--- src/rtl/ai_slave_wr_arbiter.sv ---
// -----------------------------------------------------------------------------
// ai_slave_wr_arbiter
//
// Purpose:
//   Write-path arbiter in front of one slave port. MST_AMT master-side
//   dispatchers compete for the slave's AW channel; the winner is chosen
//   round-robin and its AW payload is registered into a one-entry output slot.
//   Every granted master index is pushed into an order FIFO, and the W channel
//   is steered to the master at the FIFO head, so W bursts reach the slave in
//   exactly the order their AWs were granted. B/AR/R are not handled here.
//
// Handshake semantics (all channels):
//   A transfer happens on a rising ACLK_i edge where VALID and READY are both
//   high. A source holds VALID and its payload stable until that edge. READY
//   may depend combinationally on VALID; VALID never depends on READY.
//
// Ports:
//   ACLK_i, ARESET_i            clock, synchronous active-high reset
//   dsp_AW*_i                   packed AW payloads, master k in slice k
//   dsp_AWVALID_i/AWREADY_o     AW request per master / one-hot grant
//   dsp_WDATA_i/WLAST_i/WVALID_i packed W inputs per master
//   dsp_WREADY_o                W ready, one-hot to the FIFO-head master
//   s_AW*_o, s_AWVALID_o        registered AW to the slave
//   s_AWREADY_i                 AW ready from the slave
//   s_WDATA_o/WLAST_o/WVALID_o  W to the slave (combinational mux)
//   s_WREADY_i                  W ready from the slave
//   outst_full_o                order FIFO holds OUTSTANDING_AMT entries
// -----------------------------------------------------------------------------
module ai_slave_wr_arbiter #(
  parameter int MST_AMT           = 2,
  parameter int OUTSTANDING_AMT   = 8,
  parameter int DATA_WIDTH        = 32,
  parameter int ADDR_WIDTH        = 32,
  parameter int TRANS_MST_ID_W    = 5,
  parameter int TRANS_BURST_W     = 2,
  parameter int TRANS_DATA_LEN_W  = 3,
  parameter int TRANS_DATA_SIZE_W = 3
) (
  input  logic                                   ACLK_i,
  input  logic                                   ARESET_i,
  // master-side AW
  input  logic [MST_AMT*TRANS_MST_ID_W-1:0]      dsp_AWID_i,
  input  logic [MST_AMT*ADDR_WIDTH-1:0]          dsp_AWADDR_i,
  input  logic [MST_AMT*TRANS_BURST_W-1:0]       dsp_AWBURST_i,
  input  logic [MST_AMT*TRANS_DATA_LEN_W-1:0]    dsp_AWLEN_i,
  input  logic [MST_AMT*TRANS_DATA_SIZE_W-1:0]   dsp_AWSIZE_i,
  input  logic [MST_AMT-1:0]                     dsp_AWVALID_i,
  output logic [MST_AMT-1:0]                     dsp_AWREADY_o,
  // master-side W
  input  logic [MST_AMT*DATA_WIDTH-1:0]          dsp_WDATA_i,
  input  logic [MST_AMT-1:0]                     dsp_WLAST_i,
  input  logic [MST_AMT-1:0]                     dsp_WVALID_i,
  output logic [MST_AMT-1:0]                     dsp_WREADY_o,
  // slave-side AW
  output logic [TRANS_MST_ID_W-1:0]              s_AWID_o,
  output logic [ADDR_WIDTH-1:0]                  s_AWADDR_o,
  output logic [TRANS_BURST_W-1:0]               s_AWBURST_o,
  output logic [TRANS_DATA_LEN_W-1:0]            s_AWLEN_o,
  output logic [TRANS_DATA_SIZE_W-1:0]           s_AWSIZE_o,
  output logic                                   s_AWVALID_o,
  input  logic                                   s_AWREADY_i,
  // slave-side W
  output logic [DATA_WIDTH-1:0]                  s_WDATA_o,
  output logic                                   s_WLAST_o,
  output logic                                   s_WVALID_o,
  input  logic                                   s_WREADY_i,
  // status
  output logic                                   outst_full_o
);

  localparam int MIDX_W = (MST_AMT > 1) ? $clog2(MST_AMT) : 1;
  localparam int PTR_W  = (OUTSTANDING_AMT > 1) ? $clog2(OUTSTANDING_AMT) : 1;
  localparam int CNT_W  = PTR_W + 1;

  // ---------------------------------------------------------------------------
  // State
  // ---------------------------------------------------------------------------
  logic                          aw_valid_q, aw_valid_d;
  logic [TRANS_MST_ID_W-1:0]     aw_id_q,    aw_id_d;
  logic [ADDR_WIDTH-1:0]         aw_addr_q,  aw_addr_d;
  logic [TRANS_BURST_W-1:0]      aw_burst_q, aw_burst_d;
  logic [TRANS_DATA_LEN_W-1:0]   aw_len_q,   aw_len_d;
  logic [TRANS_DATA_SIZE_W-1:0]  aw_size_q,  aw_size_d;

  logic [MIDX_W-1:0]             rr_ptr_q, rr_ptr_d;

  logic [MIDX_W-1:0]             fifo_q [OUTSTANDING_AMT];
  logic [MIDX_W-1:0]             fifo_d [OUTSTANDING_AMT];
  logic [PTR_W-1:0]              wr_ptr_q, wr_ptr_d;
  logic [PTR_W-1:0]              rd_ptr_q, rd_ptr_d;
  logic [CNT_W-1:0]              count_q,  count_d;

  // ---------------------------------------------------------------------------
  // Grant decision
  // ---------------------------------------------------------------------------
  logic              fifo_full;
  logic              fifo_empty;
  logic              slot_free;
  logic              can_grant;
  logic              req_found;
  logic [MIDX_W-1:0] grant_idx;
  logic              grant;
  logic              pop;
  logic [MIDX_W-1:0] head_idx;

  assign fifo_full  = (count_q == CNT_W'(OUTSTANDING_AMT));
  assign fifo_empty = (count_q == '0);
  // The slot can take a new AW if it is empty or is being drained this cycle.
  // Fullness uses the registered count, so a same-cycle pop does not unblock.
  assign slot_free  = !aw_valid_q || s_AWREADY_i;
  assign can_grant  = slot_free && !fifo_full;
  assign grant      = can_grant && req_found;

  // Round robin: first look at masters at or above rr_ptr, then wrap around to
  // the low indices. The first pass has priority over the second.
  always_comb begin
    req_found = 1'b0;
    grant_idx = '0;
    for (int k = 0; k < MST_AMT; k++) begin
      if (!req_found && dsp_AWVALID_i[k] && (MIDX_W'(k) >= rr_ptr_q)) begin
        req_found = 1'b1;
        grant_idx = MIDX_W'(k);
      end
    end
    for (int k = 0; k < MST_AMT; k++) begin
      if (!req_found && dsp_AWVALID_i[k]) begin
        req_found = 1'b1;
        grant_idx = MIDX_W'(k);
      end
    end
  end

  always_comb begin
    dsp_AWREADY_o = '0;
    for (int k = 0; k < MST_AMT; k++) begin
      dsp_AWREADY_o[k] = grant && (grant_idx == MIDX_W'(k));
    end
  end

  // ---------------------------------------------------------------------------
  // AW slot next state
  // ---------------------------------------------------------------------------
  always_comb begin
    aw_valid_d = aw_valid_q;
    aw_id_d    = aw_id_q;
    aw_addr_d  = aw_addr_q;
    aw_burst_d = aw_burst_q;
    aw_len_d   = aw_len_q;
    aw_size_d  = aw_size_q;
    if (grant) begin
      aw_valid_d = 1'b1;
      for (int k = 0; k < MST_AMT; k++) begin
        if (grant_idx == MIDX_W'(k)) begin
          aw_id_d    = dsp_AWID_i[k*TRANS_MST_ID_W +: TRANS_MST_ID_W];
          aw_addr_d  = dsp_AWADDR_i[k*ADDR_WIDTH +: ADDR_WIDTH];
          aw_burst_d = dsp_AWBURST_i[k*TRANS_BURST_W +: TRANS_BURST_W];
          aw_len_d   = dsp_AWLEN_i[k*TRANS_DATA_LEN_W +: TRANS_DATA_LEN_W];
          aw_size_d  = dsp_AWSIZE_i[k*TRANS_DATA_SIZE_W +: TRANS_DATA_SIZE_W];
        end
      end
    end else if (s_AWREADY_i) begin
      aw_valid_d = 1'b0;
    end
  end

  always_comb begin
    rr_ptr_d = rr_ptr_q;
    if (grant) begin
      rr_ptr_d = (grant_idx == MIDX_W'(MST_AMT - 1)) ? '0 : grant_idx + MIDX_W'(1);
    end
  end

  // ---------------------------------------------------------------------------
  // W steering from the order FIFO head
  // ---------------------------------------------------------------------------
  assign head_idx = fifo_q[rd_ptr_q];

  always_comb begin
    s_WVALID_o   = 1'b0;
    s_WLAST_o    = 1'b0;
    s_WDATA_o    = '0;
    dsp_WREADY_o = '0;
    if (!fifo_empty) begin
      for (int k = 0; k < MST_AMT; k++) begin
        if (head_idx == MIDX_W'(k)) begin
          s_WVALID_o      = dsp_WVALID_i[k];
          s_WLAST_o       = dsp_WLAST_i[k];
          s_WDATA_o       = dsp_WDATA_i[k*DATA_WIDTH +: DATA_WIDTH];
          dsp_WREADY_o[k] = s_WREADY_i;
        end
      end
    end
  end

  // A burst retires on its accepted last beat; beats are not counted.
  assign pop = s_WVALID_o && s_WREADY_i && s_WLAST_o;

  // ---------------------------------------------------------------------------
  // Order FIFO next state
  // ---------------------------------------------------------------------------
  always_comb begin
    for (int e = 0; e < OUTSTANDING_AMT; e++) begin
      fifo_d[e] = fifo_q[e];
    end
    wr_ptr_d = wr_ptr_q;
    rd_ptr_d = rd_ptr_q;
    count_d  = count_q;
    if (grant) begin
      fifo_d[wr_ptr_q] = grant_idx;
      wr_ptr_d         = wr_ptr_q + PTR_W'(1);
    end
    if (pop) begin
      rd_ptr_d = rd_ptr_q + PTR_W'(1);
    end
    case ({grant, pop})
      2'b10:   count_d = count_q + CNT_W'(1);
      2'b01:   count_d = count_q - CNT_W'(1);
      default: count_d = count_q;
    endcase
  end

  // ---------------------------------------------------------------------------
  // Registers
  // ---------------------------------------------------------------------------
  always_ff @(posedge ACLK_i) begin
    if (ARESET_i) begin
      aw_valid_q <= 1'b0;
      aw_id_q    <= '0;
      aw_addr_q  <= '0;
      aw_burst_q <= '0;
      aw_len_q   <= '0;
      aw_size_q  <= '0;
      rr_ptr_q   <= '0;
      wr_ptr_q   <= '0;
      rd_ptr_q   <= '0;
      count_q    <= '0;
      for (int e = 0; e < OUTSTANDING_AMT; e++) begin
        fifo_q[e] <= '0;
      end
    end else begin
      aw_valid_q <= aw_valid_d;
      aw_id_q    <= aw_id_d;
      aw_addr_q  <= aw_addr_d;
      aw_burst_q <= aw_burst_d;
      aw_len_q   <= aw_len_d;
      aw_size_q  <= aw_size_d;
      rr_ptr_q   <= rr_ptr_d;
      wr_ptr_q   <= wr_ptr_d;
      rd_ptr_q   <= rd_ptr_d;
      count_q    <= count_d;
      for (int e = 0; e < OUTSTANDING_AMT; e++) begin
        fifo_q[e] <= fifo_d[e];
      end
    end
  end

  // ---------------------------------------------------------------------------
  // Outputs
  // ---------------------------------------------------------------------------
  assign s_AWVALID_o  = aw_valid_q;
  assign s_AWID_o     = aw_id_q;
  assign s_AWADDR_o   = aw_addr_q;
  assign s_AWBURST_o  = aw_burst_q;
  assign s_AWLEN_o    = aw_len_q;
  assign s_AWSIZE_o   = aw_size_q;
  assign outst_full_o = fifo_full;

endmodule

--- config.mk ---
export PLATFORM = ihp-sg13g2
export DESIGN_NAME = ai_slave_wr_arbiter
export DESIGN_NICKNAME = d
export VERILOG_FILES = /design/src/rtl/ai_slave_wr_arbiter.sv
export SDC_FILE = /design/constraint.sdc
export NUM_CORES = 1
export LEC_CHECK = 0
export ABC_AREA = 0
export BUFFER_PORTS_ARGS = -buffer_cell sg13g2_buf_2
export CAP_MARGIN = 5
export CELL_PAD_IN_SITES_DETAIL_PLACEMENT = 1
export CELL_PAD_IN_SITES_GLOBAL_PLACEMENT = 2
export CORE_UTILIZATION = 28
export DETAILED_ROUTE_END_ITERATION = 6
export PLACE_DENSITY = 0.92
export RECOVER_POWER = 25
export SLEW_MARGIN = 20
export SYNTH_ARGS = -nofsm -noshare
export SYNTH_HDL_FRONTEND = slang
export SYNTH_SLANG_ARGS = --single-unit
export TNS_END_PERCENT = 20
--- constraint.sdc ---
create_clock -name ACLK_i -period 1.6 [get_ports ACLK_i]
set_clock_uncertainty 0.15 [all_clocks]
set_input_delay 0 -clock ACLK_i [delete_from_list [all_inputs] [get_ports ACLK_i]]
set_output_delay 0 -clock ACLK_i [all_outputs]
set_load 0.05 [all_outputs]
==> results summary, run 1 <==
The synthesized area per cell is roughly 15 um^2. The detailed router's first-iteration violation count came out at 280. Port buffering added roughly 250 buffers. The setup path with the least slack is of type flip-flop to primary output. After global routing the overflow that remains totals 0.

The Yosys warning count came out at 1. The post-detailed-placement half-perimeter wirelength came out at 19.2 mm. The global-route total usage across every layer came out at a little under a tenth.

The clock root buffer is sg13g2_buf_8. After detailed routing, the average wire length per cell comes to 29.8 um. The global placer's final weighted congestion came out at between 0.5 and 0.6. The sort of element at the start of the critical path is a flip-flop. The worst hold path belongs to the class input pin to flip-flop. The effective utilization at floorplan came out at 28.5%. Across the placement rows, the number of tap cells is 0. The leakage dissipation came out at approximately 850 nW. The arrival time of the worst setup path is approximately 1.4 ns. The most frequent standard cell in the layout excluding fill and tap cells is sg13g2_buf_2.

Counting I/O delays and the setup requirement, the final critical path takes 1.58 ns. The checks that failed: fanout limit. The number of I/O pins came out at ~250. The buffer depth of the longest clock path is 2. The areal power density over the cells came out at 504 mW/mm^2.

In the layout the commonest cells are sg13g2_buf_2 (198), sg13g2_nor2_1 (104), sg13g2_dlygate4sd3_1 (94). The number of antenna repair diodes came out at 0. The maximum number of pins on one net before global-route repair came out at 17. Compared with the post-synthesis result, the final layout area differs by 76.6%.

Setup repair after global routing could not meet its margin everywhere. The floorplan die width is about 200 um. The total die area is 0.0399 mm^2. Setup violations remaining at the end of the flow were counted as 0. The clock network latency to the later pin of the worst-skew pair is 0.29 ns. Summing every instance area after synthesis gives 0.00759 mm^2. The H-tree depth came out at 4.

VDD sags by at most about 0.0044 V. The final-layout setup total negative slack came out at 0 ns. The number of max-fanout violations in the final report came out at 1. The count of vias placed by the detailed router came out at 4860. The post-route worst hold slack came out at 0.0558 ns. The required arrival time at the worst endpoint came out at approximately 1.5 ns. The via count of the first global-routing pass is ~5200. The number of fill cells is 1861.

The share of the cycle needed by the critical path after routing is 98.9%. The routed via count divided by cell count came out at 5.12. The final layout contains routed wiring with a total length of 28.3 mm. Of all nets on the critical path, the largest fanout is 8.

At the pin with the least slew margin, the transition time is about 0.27 ns. The number of hold violations in the final report is 0. The final total power came out at slightly below 7 mW. The clock net in this run drives a total of a little under 70 sinks. The finished layout holds 950 standard cells, fillers aside.

The final number of max-transition violations was 0. The height of the die came out at 200 um. The clock slew seen by the registers of the worst setup and hold paths came out at 0.03 ns.

Once placement completed, the tool counted placed cells totaling 824. TritonCTS built the clock tree. The total iterations of the first detailed-routing run came out at 4.

In the synthesized netlist, the number of instances is around 500. The placement row count came out at 43. The number of buffers inserted during clock tree synthesis came out at 17.

The count of nets left with antenna violations once routing finished came out at 0. The number of antenna violations at the first check in global routing is 0. The number of distinct library cells after synthesis is 29. The worst setup path is captured at a primary output. The run finished, with violations left.

The first-pass GRT wire length came out at 40.0 mm. The relative slew slack is between 80 and 90%. The placeable core region is roughly 0.027 mm^2. The number of synthesized register bits is roughly 70.

Sequential elements use 43.9% of the synthesized area. In the final design database the tool counted 1104 nets. The highest attainable clock frequency came out at ~630 MHz. Across the run, the number of max-cap violations was 0. The DRC violation count after routing came out at 0.

Cells with a size suffix above 1 make up a little over 30% of the layout.
==> worst max-delay path, cell delays in order (launching register included) <==
cell             delay (ns)
sg13g2_dfrbpq_2        0.21
sg13g2_mux4_1          0.23
sg13g2_mux2_2          0.18
sg13g2_buf_8           0.11
sg13g2_buf_8           0.08
sg13g2_nand2b_1        0.11
sg13g2_a21oi_2         0.11
sg13g2_buf_8           0.11
==> sequential cells by signal, summed over array words and instances (netlist names), 3 cells and up, named ones only <==
signal,cells
count_q,4
fifo_q,8
rd_ptr_q,3
s_AWADDR_o,32
s_AWID_o,5
s_AWLEN_o,3
s_AWSIZE_o,3
wr_ptr_q,3
==> power breakdown <==
part	internal, mW	switching [mW]	total [mW]
Sequential	2.48	0.0599	2.54
Combinational	0.930	1.16	2.09
Clock	1.52	0.609	2.12
==> per-stage QoR <==
step           worst slack (ns)  instance area [um^2]  util, %
6_report                 0.0171                 13400     50.2
5_1_grt                 -0.0816                 13400     50.2
4_1_cts                 -0.0239                 13100     49.3
3_5_place_dp              0.123                 10400     39.0
3_3_place_gp              0.154                 10400     39.0
2_1_floorplan            0.0291                  8080        -
==> cells by family after synthesis <==
| family | after synthesis | share of synthesized area, % |
|---|---|---|
| xor gates and xnor gates | 4 | 0.765 |
| buffers and inverters | 50 | 5.88 |
| AOI/OAI and AO/OA | 45 | 5.50 |
| other | 1 | 0.0956 |
| muxes | 60 | 14.9 |
| and+or+nand+nor | 267 | 29.0 |
| DFF | 68 | 43.9 |
==> final timing paths <==
check | from | end | slack (ns) | depth (start not counted)
worst max register to register | rr_ptr_q | s_AWSIZE_o[2] | 0.10 | 8
worst min register to register | rr_ptr_q | rr_ptr_q | 0.16 | 2
worst min-delay path | dsp_AWVALID_i[0] | count_q[3] | 0.06 | 5
worst max-delay path | flip-flop | s_WDATA_o[8] | 0.02 | 7
==> per-layer routing <==
metal / global-route usage (%) / wire length, um
Metal5: 0 / 0
Metal4: 0.445 / 944
Metal3: 14.9 / 13200
Metal2: 22.2 / 14200
==> synthesized netlist by cell type, drive strengths merged <==
library cell / number / area (um^2)
a21o: 1 / 12.7
a21oi: 40 / 363
a221oi: 1 / 14.5
and2: 4 / 36.3
and3: 1 / 12.7
and4: 2 / 29.0
buf: 44 / 414
dfrbpq: 68 / 3330
inv: 6 / 32.7
mux2: 58 / 1050
mux4: 2 / 76.2
nand2: 40 / 290
nand2b: 36 / 327
nand3: 7 / 63.5
nand4: 4 / 43.5
nor2: 105 / 762
nor2b: 9 / 81.6
nor3: 51 / 470
o21ai: 3 / 27.2
or2: 5 / 45.4
or3: 1 / 12.7
or4: 2 / 29.0
tiehi: 1 / 7.26
xnor2: 3 / 43.5
xor2: 1 / 14.5
==> timing repair <==
action,4_1_cts,5_1_grt
hold endpoints to repair,52,0
setup buffers,1,3
pin swaps,0,6
resized for setup,64,49
hold buffers,94,0
endpoints found under the setup margin,37,42
==> cell type report <==
| cell class | instances | area, um^2 | area share, % |
|---|---|---|---|
| repair buffers | 403 | 4780 | 35.6 |
| multi-input cells | 376 | 3960 | 29.5 |
| flip-flops and latches | 68 | 3330 | 24.9 |
| clock buffers | 17 | 749 | 5.59 |
| tie cells | 68 | 494 | 3.68 |
| clock inverters | 12 | 65.3 | 0.487 |
| inverters | 6 | 32.7 | 0.244 |
Power figures use the tool's default switching activity.
==> run 2: changes to the inputs <==
clock period = 1.5 ns   (was 1.6 ns; I/O delays follow)
==> run 2 against run 1 <==
Compared with the run above:
- the flow finishes with violations (fanout limit, setup timing)
- combinational power rose by 18%
- utilization up 2.2 points
- clock-buffer cell count stayed put
- die area is the same
- global-route usage is 1.1 points higher
- hold slack about the same
- clock power grew 8%
- register-to-register slack got worse by 0.04 ns
- sequential cell count unchanged
- total power rose by 10%
- cell area is 4.4% higher
- critical path type unchanged
- critical endpoint is now s_WDATA_o[2]
- largest cell class unchanged
- largest power group unchanged
==> results summary, run 2 (synthesis gave the netlist of run 1 again) <==
The biggest cell delay along the critical path came to 0.23 ns (about the same). Traced cell by cell, the critical path runs through mux4_1, mux2_1, buf_8, buf_2, nand2b_1, a21oi_1, buf_4. The Metal4 usage came to 1.12% (+0.68 points). The Metal3 usage in global routing is 16.1% (+1.2 points). The global-route total usage across every layer came out at 10.3% (+1.1 points). The area of the multi-input gates came out at 0.00404 mm^2 (+2.1%). The count of vias placed by the detailed router is 5098 (+4.9%). The number of fill cells was 1820 (-2.2%). The kind of cell adding the most delay to the critical path is multiplexers. The TritonCTS clock tree is done.

The Metal4 layer wire length in the routed design is 1.57 mm (+66%). The number of nets in the layout is 1118 (+1.3%). The H-tree depth came out at 4 (unchanged).

The arrival time of the worst setup path is 1.48 ns (+0.05 ns). The routed via count divided by cell count is 5.29 (+3.4%). The final critical path takes up 109% of the cycle.

The areal power density over the cells came out at 532 mW/mm^2 (+5.5%). The count of buffer and inverter cells on the critical path is 3 (unchanged). The routed wire length came out at 31.2 mm (+10%). The share of cells above drive strength 1 came to 34.1% (+3.4 points). The required arrival time at the worst endpoint is 1.35 ns (-0.10 ns). The final reports fail on fanout limit, setup timing. The final total power came out at 7.44 mW (+10%).

Among all stages on the critical path, the largest delay is contributed by sg13g2_mux4_1. The clock slew seen by the registers of the worst setup and hold paths came to 0.03 ns (about the same). The placement row count is 43 (unchanged). The effective utilization at floorplan came to 28.5% (unchanged). The number of flip-flops in the largest register was 32 (unchanged).

The post-route worst hold slack came out at 0.0560 ns (+0.000254 ns). The area growth from synthesis to layout is 84.4%. The via count of the first global-routing pass is 5601 (+7.7%).

The maximum fanout along the worst path is 6 (-2). The height of the die is 200 um (unchanged). The number of antenna violations at the first check in global routing is 0 (unchanged).

The final cell utilization of the core came out at 52.5% (+2.2 points). The slack of the critical path came out at -0.134 ns (-0.151 ns). The first-pass GRT wire length came out at 44.9 mm (+12%).

The number of hold violations in the final report came out at 0 (unchanged). The detailed-routed wire length on Metal3 came out at 14.0 mm (+6.4%). In the layout the commonest cells are sg13g2_buf_2 (202), sg13g2_nor2_1 (103), sg13g2_dlygate4sd3_1 (94). The final number of max-transition violations came out at 0 (unchanged). The largest vdd supply drop is 0.00674 V (+55%). The well-tap cell count is 0 (unchanged).

The clock network latency to the later pin of the worst-skew pair was 0.30 ns (about the same). The register cell area after layout came out at 0.00333 mm^2 (unchanged). The number of I/O pins came out at 249 (unchanged). The relative slew slack is 89.0% (-0.091 points). The number of nets with antenna violations after routing was 0 (unchanged).

The number of max-fanout violations in the final report is 1 (unchanged). The Metal2 track demand over resource is 24.8% (+2.7 points). The number of I/O port buffers was 248 (unchanged). The total die area came out at 0.0399 mm^2 (unchanged). The buffer depth of the longest clock path came out at 2 (unchanged). The flow ran to the end, but the final reports show violations. The number of antenna repair diodes is 0 (unchanged). Setup repair after global routing could not meet its margin everywhere. The wire length per cell came out at 32.4 um (+8.7%). The library cell used most frequently in the layout, excluding fill and tap cells, is sg13g2_buf_2. The worst setup path is launched from a flip-flop.

The number of buffers inserted during clock tree synthesis came to 17 (unchanged). The length of routed wiring on Metal2 is 15.6 mm (+10%). The worst-margin pin slew came out at 0.276 ns (+0.00227 ns). The total iterations of the first detailed-routing run came to 4 (unchanged). The maximum number of pins on one net before global-route repair came out at 17 (unchanged).

The highest attainable clock frequency came out at ~600 MHz. The floorplan die width is 200 um (unchanged). The detailed router's first-iteration violation count is 309 (+10%). The sort of element at the end of the critical path is a primary output. Clock tree synthesis selected as its root buffer the cell sg13g2_buf_8. The number of max-cap violations is 0 (unchanged).

The number of clock sinks seen by CTS came out at 68 (unchanged). The category of the critical setup timing path is flip-flop to primary output. The leakage dissipation was 835 nW (-2.0%). The remaining global-route overflow came out at 0 (unchanged). The global placer's final weighted congestion came out at 0.602 (+1.1%). The time the final worst path needs with I/O delays and setup came out at ~1.6 ns. The post-detailed-placement half-perimeter wirelength is 20.0 mm (+4.3%). The DRC violation count after routing came out at 0 (unchanged). The tightest min-delay check is of the input pin to flip-flop type. The placeable core region came out at 0.0267 mm^2 (unchanged). The most used routing layer is Metal2. The setup violation total in the final timing report is 34 (+34).
run 2: path summary, 6_finish.rpt:
| check | to | depth (start not counted) | startpoint | slack (ns) |
|---|---|---|---|---|
| hold reg to reg | fifo_q[4] | 2 | fifo_q[4] | 0.16 |
| hold / removal | flip-flop | 5 | dsp_WLAST_i[1] | 0.06 |
| setup reg to reg | s_AWADDR_o[16] | 9 | count_q[2] | 0.06 |
| setup / recovery | s_WDATA_o[2] | 7 | flip-flop | -0.13 |
run 2: metrics by stage:
step	TNS, ns	setup slack [ns]	std cells	area [um^2]
after detailed placement	0	0.0717	832	10600
after floorplan	0	0.0527	562	8080
after CTS	-2.63	-0.0992	958	13800
final	-2.45	-0.134	964	14000
after global placement	0	0.0945	832	10600
after global routing	-5.71	-0.203	964	14000
run 2: what timing repair did:
| action | in CTS | in global routing |
|---|---|---|
| endpoints found under the setup margin | 38 | 72 |
| gates resized for setup | 122 | 39 |
| setup buffers | 3 | 6 |
| hold buffers | 94 | 0 |
| pin swaps | 7 | 9 |
| endpoints found under the hold margin | 51 | 0 |
run 2: layout make-up:
| cell class | count | share of cell area [%] |
|---|---|---|
| clock buffer | 17 | 5.35 |
| inverter | 6 | 0.233 |
| sequential | 68 | 23.8 |
| multi-input combinational | 376 | 28.8 |
| tie | 68 | 3.53 |
| timing repair buffer | 417 | 37.8 |
| clock inverter | 12 | 0.467 |
run 2: per-layer routing:
metal	share of wire, %	vias to the layer above
Metal2	50	2388
Metal3	45	148
Metal4	5.0	0
Metal5	0	-
Metal1	-	2562
run 2: power breakdown:
part / total (mW) / internal, mW / switching, mW
combinational: 2.46 / 1.13 / 1.33
sequential: 2.71 / 2.64 / 0.0638
clock: 2.28 / 1.62 / 0.660
run 2: tightest hold or removal path, cell delays in order:
cell and delay (ns):
sg13g2_buf_2 0.06, sg13g2_and4_1 0.08, sg13g2_mux2_2 0.18, sg13g2_nor2_1 0.09, sg13g2_nor3_1 0.05
==> run 3: changes to the inputs <==
PLACE_DENSITY = unset   (was 0.92)
PLACE_DENSITY_LB_ADDON = 0.1   (was unset)
==> run 3 against run 2 <==
Compared with the run above:
- the flow still finishes with violations (fanout limit, setup timing)
- cell area is 1.5% lower
- global-route usage is 1.2 points lower
- clock power hardly changed
- highest routed layer unchanged
==> results summary, run 3 (synthesis gave the netlist of run 1 again) <==
The effective utilization at floorplan is 28.5% (unchanged). The maximum fanout along the worst path is 8 (+2). The number of nets with antenna violations after routing is 0 (unchanged).

The area of the multi-input gates is 0.00400 mm^2 (-0.99%). The checks that failed: fanout limit, setup timing. The post-detailed-placement half-perimeter wirelength came out at 20.2 mm (+0.75%). The kind of cell adding the most delay to the critical path is buffers and inverters. The remaining global-route overflow is 0 (unchanged). The share of the cycle needed by the critical path after routing came to 109% (-0.20 points). The total die area came out at 0.0399 mm^2 (unchanged). The worst-margin pin slew came to 0.279 ns (+0.00343 ns).

The worst setup path is of the flip-flop to primary output kind. The count of placed standard cells in the final layout, fillers left out came to 954 (-1.0%). The biggest cell delay along the critical path came out at 0.22 ns (about the same). The flow ran to the end, but the final reports show violations. The count of buffer and inverter cells on the critical path came out at 4 (+1). The global-route total usage across every layer came to 9.03% (-1.2 points).

The number of I/O port buffers came out at 248 (unchanged). The most numerous cell type found on the critical path is sg13g2_buf_8. Setup repair after global routing could not meet its margin everywhere. The length of routed wiring on Metal2 is 15.6 mm (-0.14%).

The number of antenna repair diodes is 0 (unchanged). The clock network latency to the later pin of the worst-skew pair is 0.30 ns (about the same). The register cell area after layout was 0.00333 mm^2 (about the same). The total iterations of the first detailed-routing run came out at 4 (unchanged). The maximum number of pins on one net before global-route repair came out at 17 (unchanged).

The final number of max-transition violations is 0 (unchanged). The time the final worst path needs with I/O delays and setup was 1.63 ns (-0.00307 ns). The height of the die is 200 um (unchanged). The setup violation total in the final timing report is 34 (unchanged). The relative slew slack is 88.9% (-0.14 points). The worst setup slack before clock tree synthesis came to 0.0352 ns (-0.0365 ns). The highest routing layer actually used is Metal4. The number of max-fanout violations in the final report is 1 (unchanged). The DRC violation count after routing came to 0 (unchanged). The highest attainable clock frequency came out at 613 MHz (+0.19%). The placement row count was 43 (unchanged). The number of buffers inserted during clock tree synthesis came out at 17 (unchanged). The detailed-routed wire length on Metal3 came out at 11.1 mm (-21%). The first-pass GRT wire length came out at 39.6 mm (-12%). The buffer depth of the longest clock path is 2 (unchanged).

Leaving out fill and tap cells, the most frequent cell in the layout is sg13g2_buf_2. The Metal4 layer wire length in the routed design is 510 um (-67%). The H-tree depth is 4 (unchanged).

The number of nets in the layout was 1108 (-0.89%). The placeable core region is 0.0267 mm^2 (unchanged). The areal power density over the cells is 532 mW/mm^2 (about the same).

The worst hold path belongs to the class input pin to flip-flop. The top cell types in the final layout, fill and taps aside, are sg13g2_buf_2 (203), sg13g2_nor2_1 (104), sg13g2_dlygate4sd3_1 (95). The number of fill cells is 1847 (+1.5%).

From synthesis to final layout, the design area changed by 81.7%. The routed wire length is 27.2 mm (-13%). The number of flip-flops in the largest register is 32 (unchanged). The number of I/O pins came out at 249 (unchanged).

The number of hold violations in the final report came out at 0 (unchanged). The number of cells in the design after placement came out at 828 (-0.48%). The via count of the first global-routing pass is 5223 (-6.7%). The number of clock sinks seen by CTS came to 68 (unchanged). The routed via count divided by cell count came out at 4.98 (-5.8%). The share of cells above drive strength 1 is 32.8% (-1.3 points). The number of max-cap violations is 0 (unchanged). The tree is rooted in a sg13g2_buf_8.

The worst setup path is launched from a flip-flop. The arrival time of the worst setup path was 1.48 ns (about the same). The wire length per cell is 28.5 um (-12%). The largest vdd supply drop came out at 0.00561 V (-17%). The count of vias placed by the detailed router is 4754 (-6.7%). The leakage dissipation came out at 844 nW (+1.2%). The final total power came out at 7.34 mW (-1.4%). The detailed router's first-iteration violation count came out at 181 (-41%). The required arrival time at the worst endpoint came out at 1.35 ns (about the same).

The sort of element at the end of the critical path is a primary output. The floorplan die width is 200 um (unchanged). The clock slew seen by the registers of the worst setup and hold paths is 0.03 ns (about the same). The global placer's final weighted congestion was 0.570 (-5.3%). The TritonCTS clock tree is done. The critical path goes through mux4_1, mux2_1, buf_8, buf_8, buf_8, nand2b_1, a21oi_2, buf_8. The slack of the critical path was -0.131 ns (+0.00307 ns). The well-tap cell count is 0 (unchanged). The slowest stage of the critical path belongs to the cell sg13g2_mux4_1. The final cell utilization of the core was 51.7% (-0.77 points). The final-layout setup total negative slack is -2.31 ns (+0.144 ns).

The number of antenna violations at the first check in global routing was 0 (unchanged).
-- run 3: changes by cell type in the layout (fill, tap and decap cells not counted), sizes merged --
cell,delta
buf,-11
dlygate4sd3,+1
-- run 3: through the flow --
step	hold slack [ns]	cell area (um^2)
floorplan	-0.0000573	8080
global placement	0.0807	10500
detailed placement	0.0910	10500
CTS	0.0811	13700
global route	0.109	13800
finish	0.0931	13800
-- run 3: path summary, 6_finish.rpt --
check / from / endpoint / slack, ns / cells after the start
worst min-delay path: dsp_WVALID_i[1] / rd_ptr_q[0] / 0.09 / 5
worst max-delay path: flip-flop / s_WDATA_o[20] / -0.13 / 8
worst max register to register: count_q[0] / s_AWVALID_o / 0.04 / 6
worst min register to register: fifo_q[4] / fifo_q[4] / 0.15 / 2
-- run 3: power breakdown --
part | total, mW | internal [mW] | switching (mW)
Sequential | 2.70 | 2.64 | 0.0606
Clock | 2.31 | 1.62 | 0.686
Combinational | 2.33 | 1.08 | 1.25
Total | 7.34 | 5.34 | 2.00
-- run 3: worst min-delay path, cell delays in order --
cell           delay, ns
sg13g2_buf_2        0.06
sg13g2_and4_1       0.08
sg13g2_mux2_2       0.18
sg13g2_nor2_1       0.11
sg13g2_nor3_1       0.06
-- run 3: layout make-up --
class / count / share of cell area, %
clock inverters: 12 / 0.474
clock buffers: 17 / 5.43
inverters: 6 / 0.237
multi-input cells: 376 / 29.0
flip-flops and latches: 68 / 24.2
tie cells: 68 / 3.58
repair buffers: 407 / 37.1
-- run 3: what timing repair did --
action | CTS | global route
setup buffers | 2 | 0
gates cloned | 0 | 0
endpoints found under the hold margin | 55 | 0
hold buffers | 95 | 0
pin swaps | 3 | 10
gates resized for setup | 121 | 19
setup endpoints to repair | 36 | 72
-- run 3: layer usage --
| metal | up-vias | GRT usage, % |
|---|---|---|
| Metal5 | - | 0 |
| Metal2 | 2159 | 23.7 |
| Metal4 | 0 | 0.401 |
| Metal3 | 49 | 13.2 |
| Metal1 | 2546 | - |
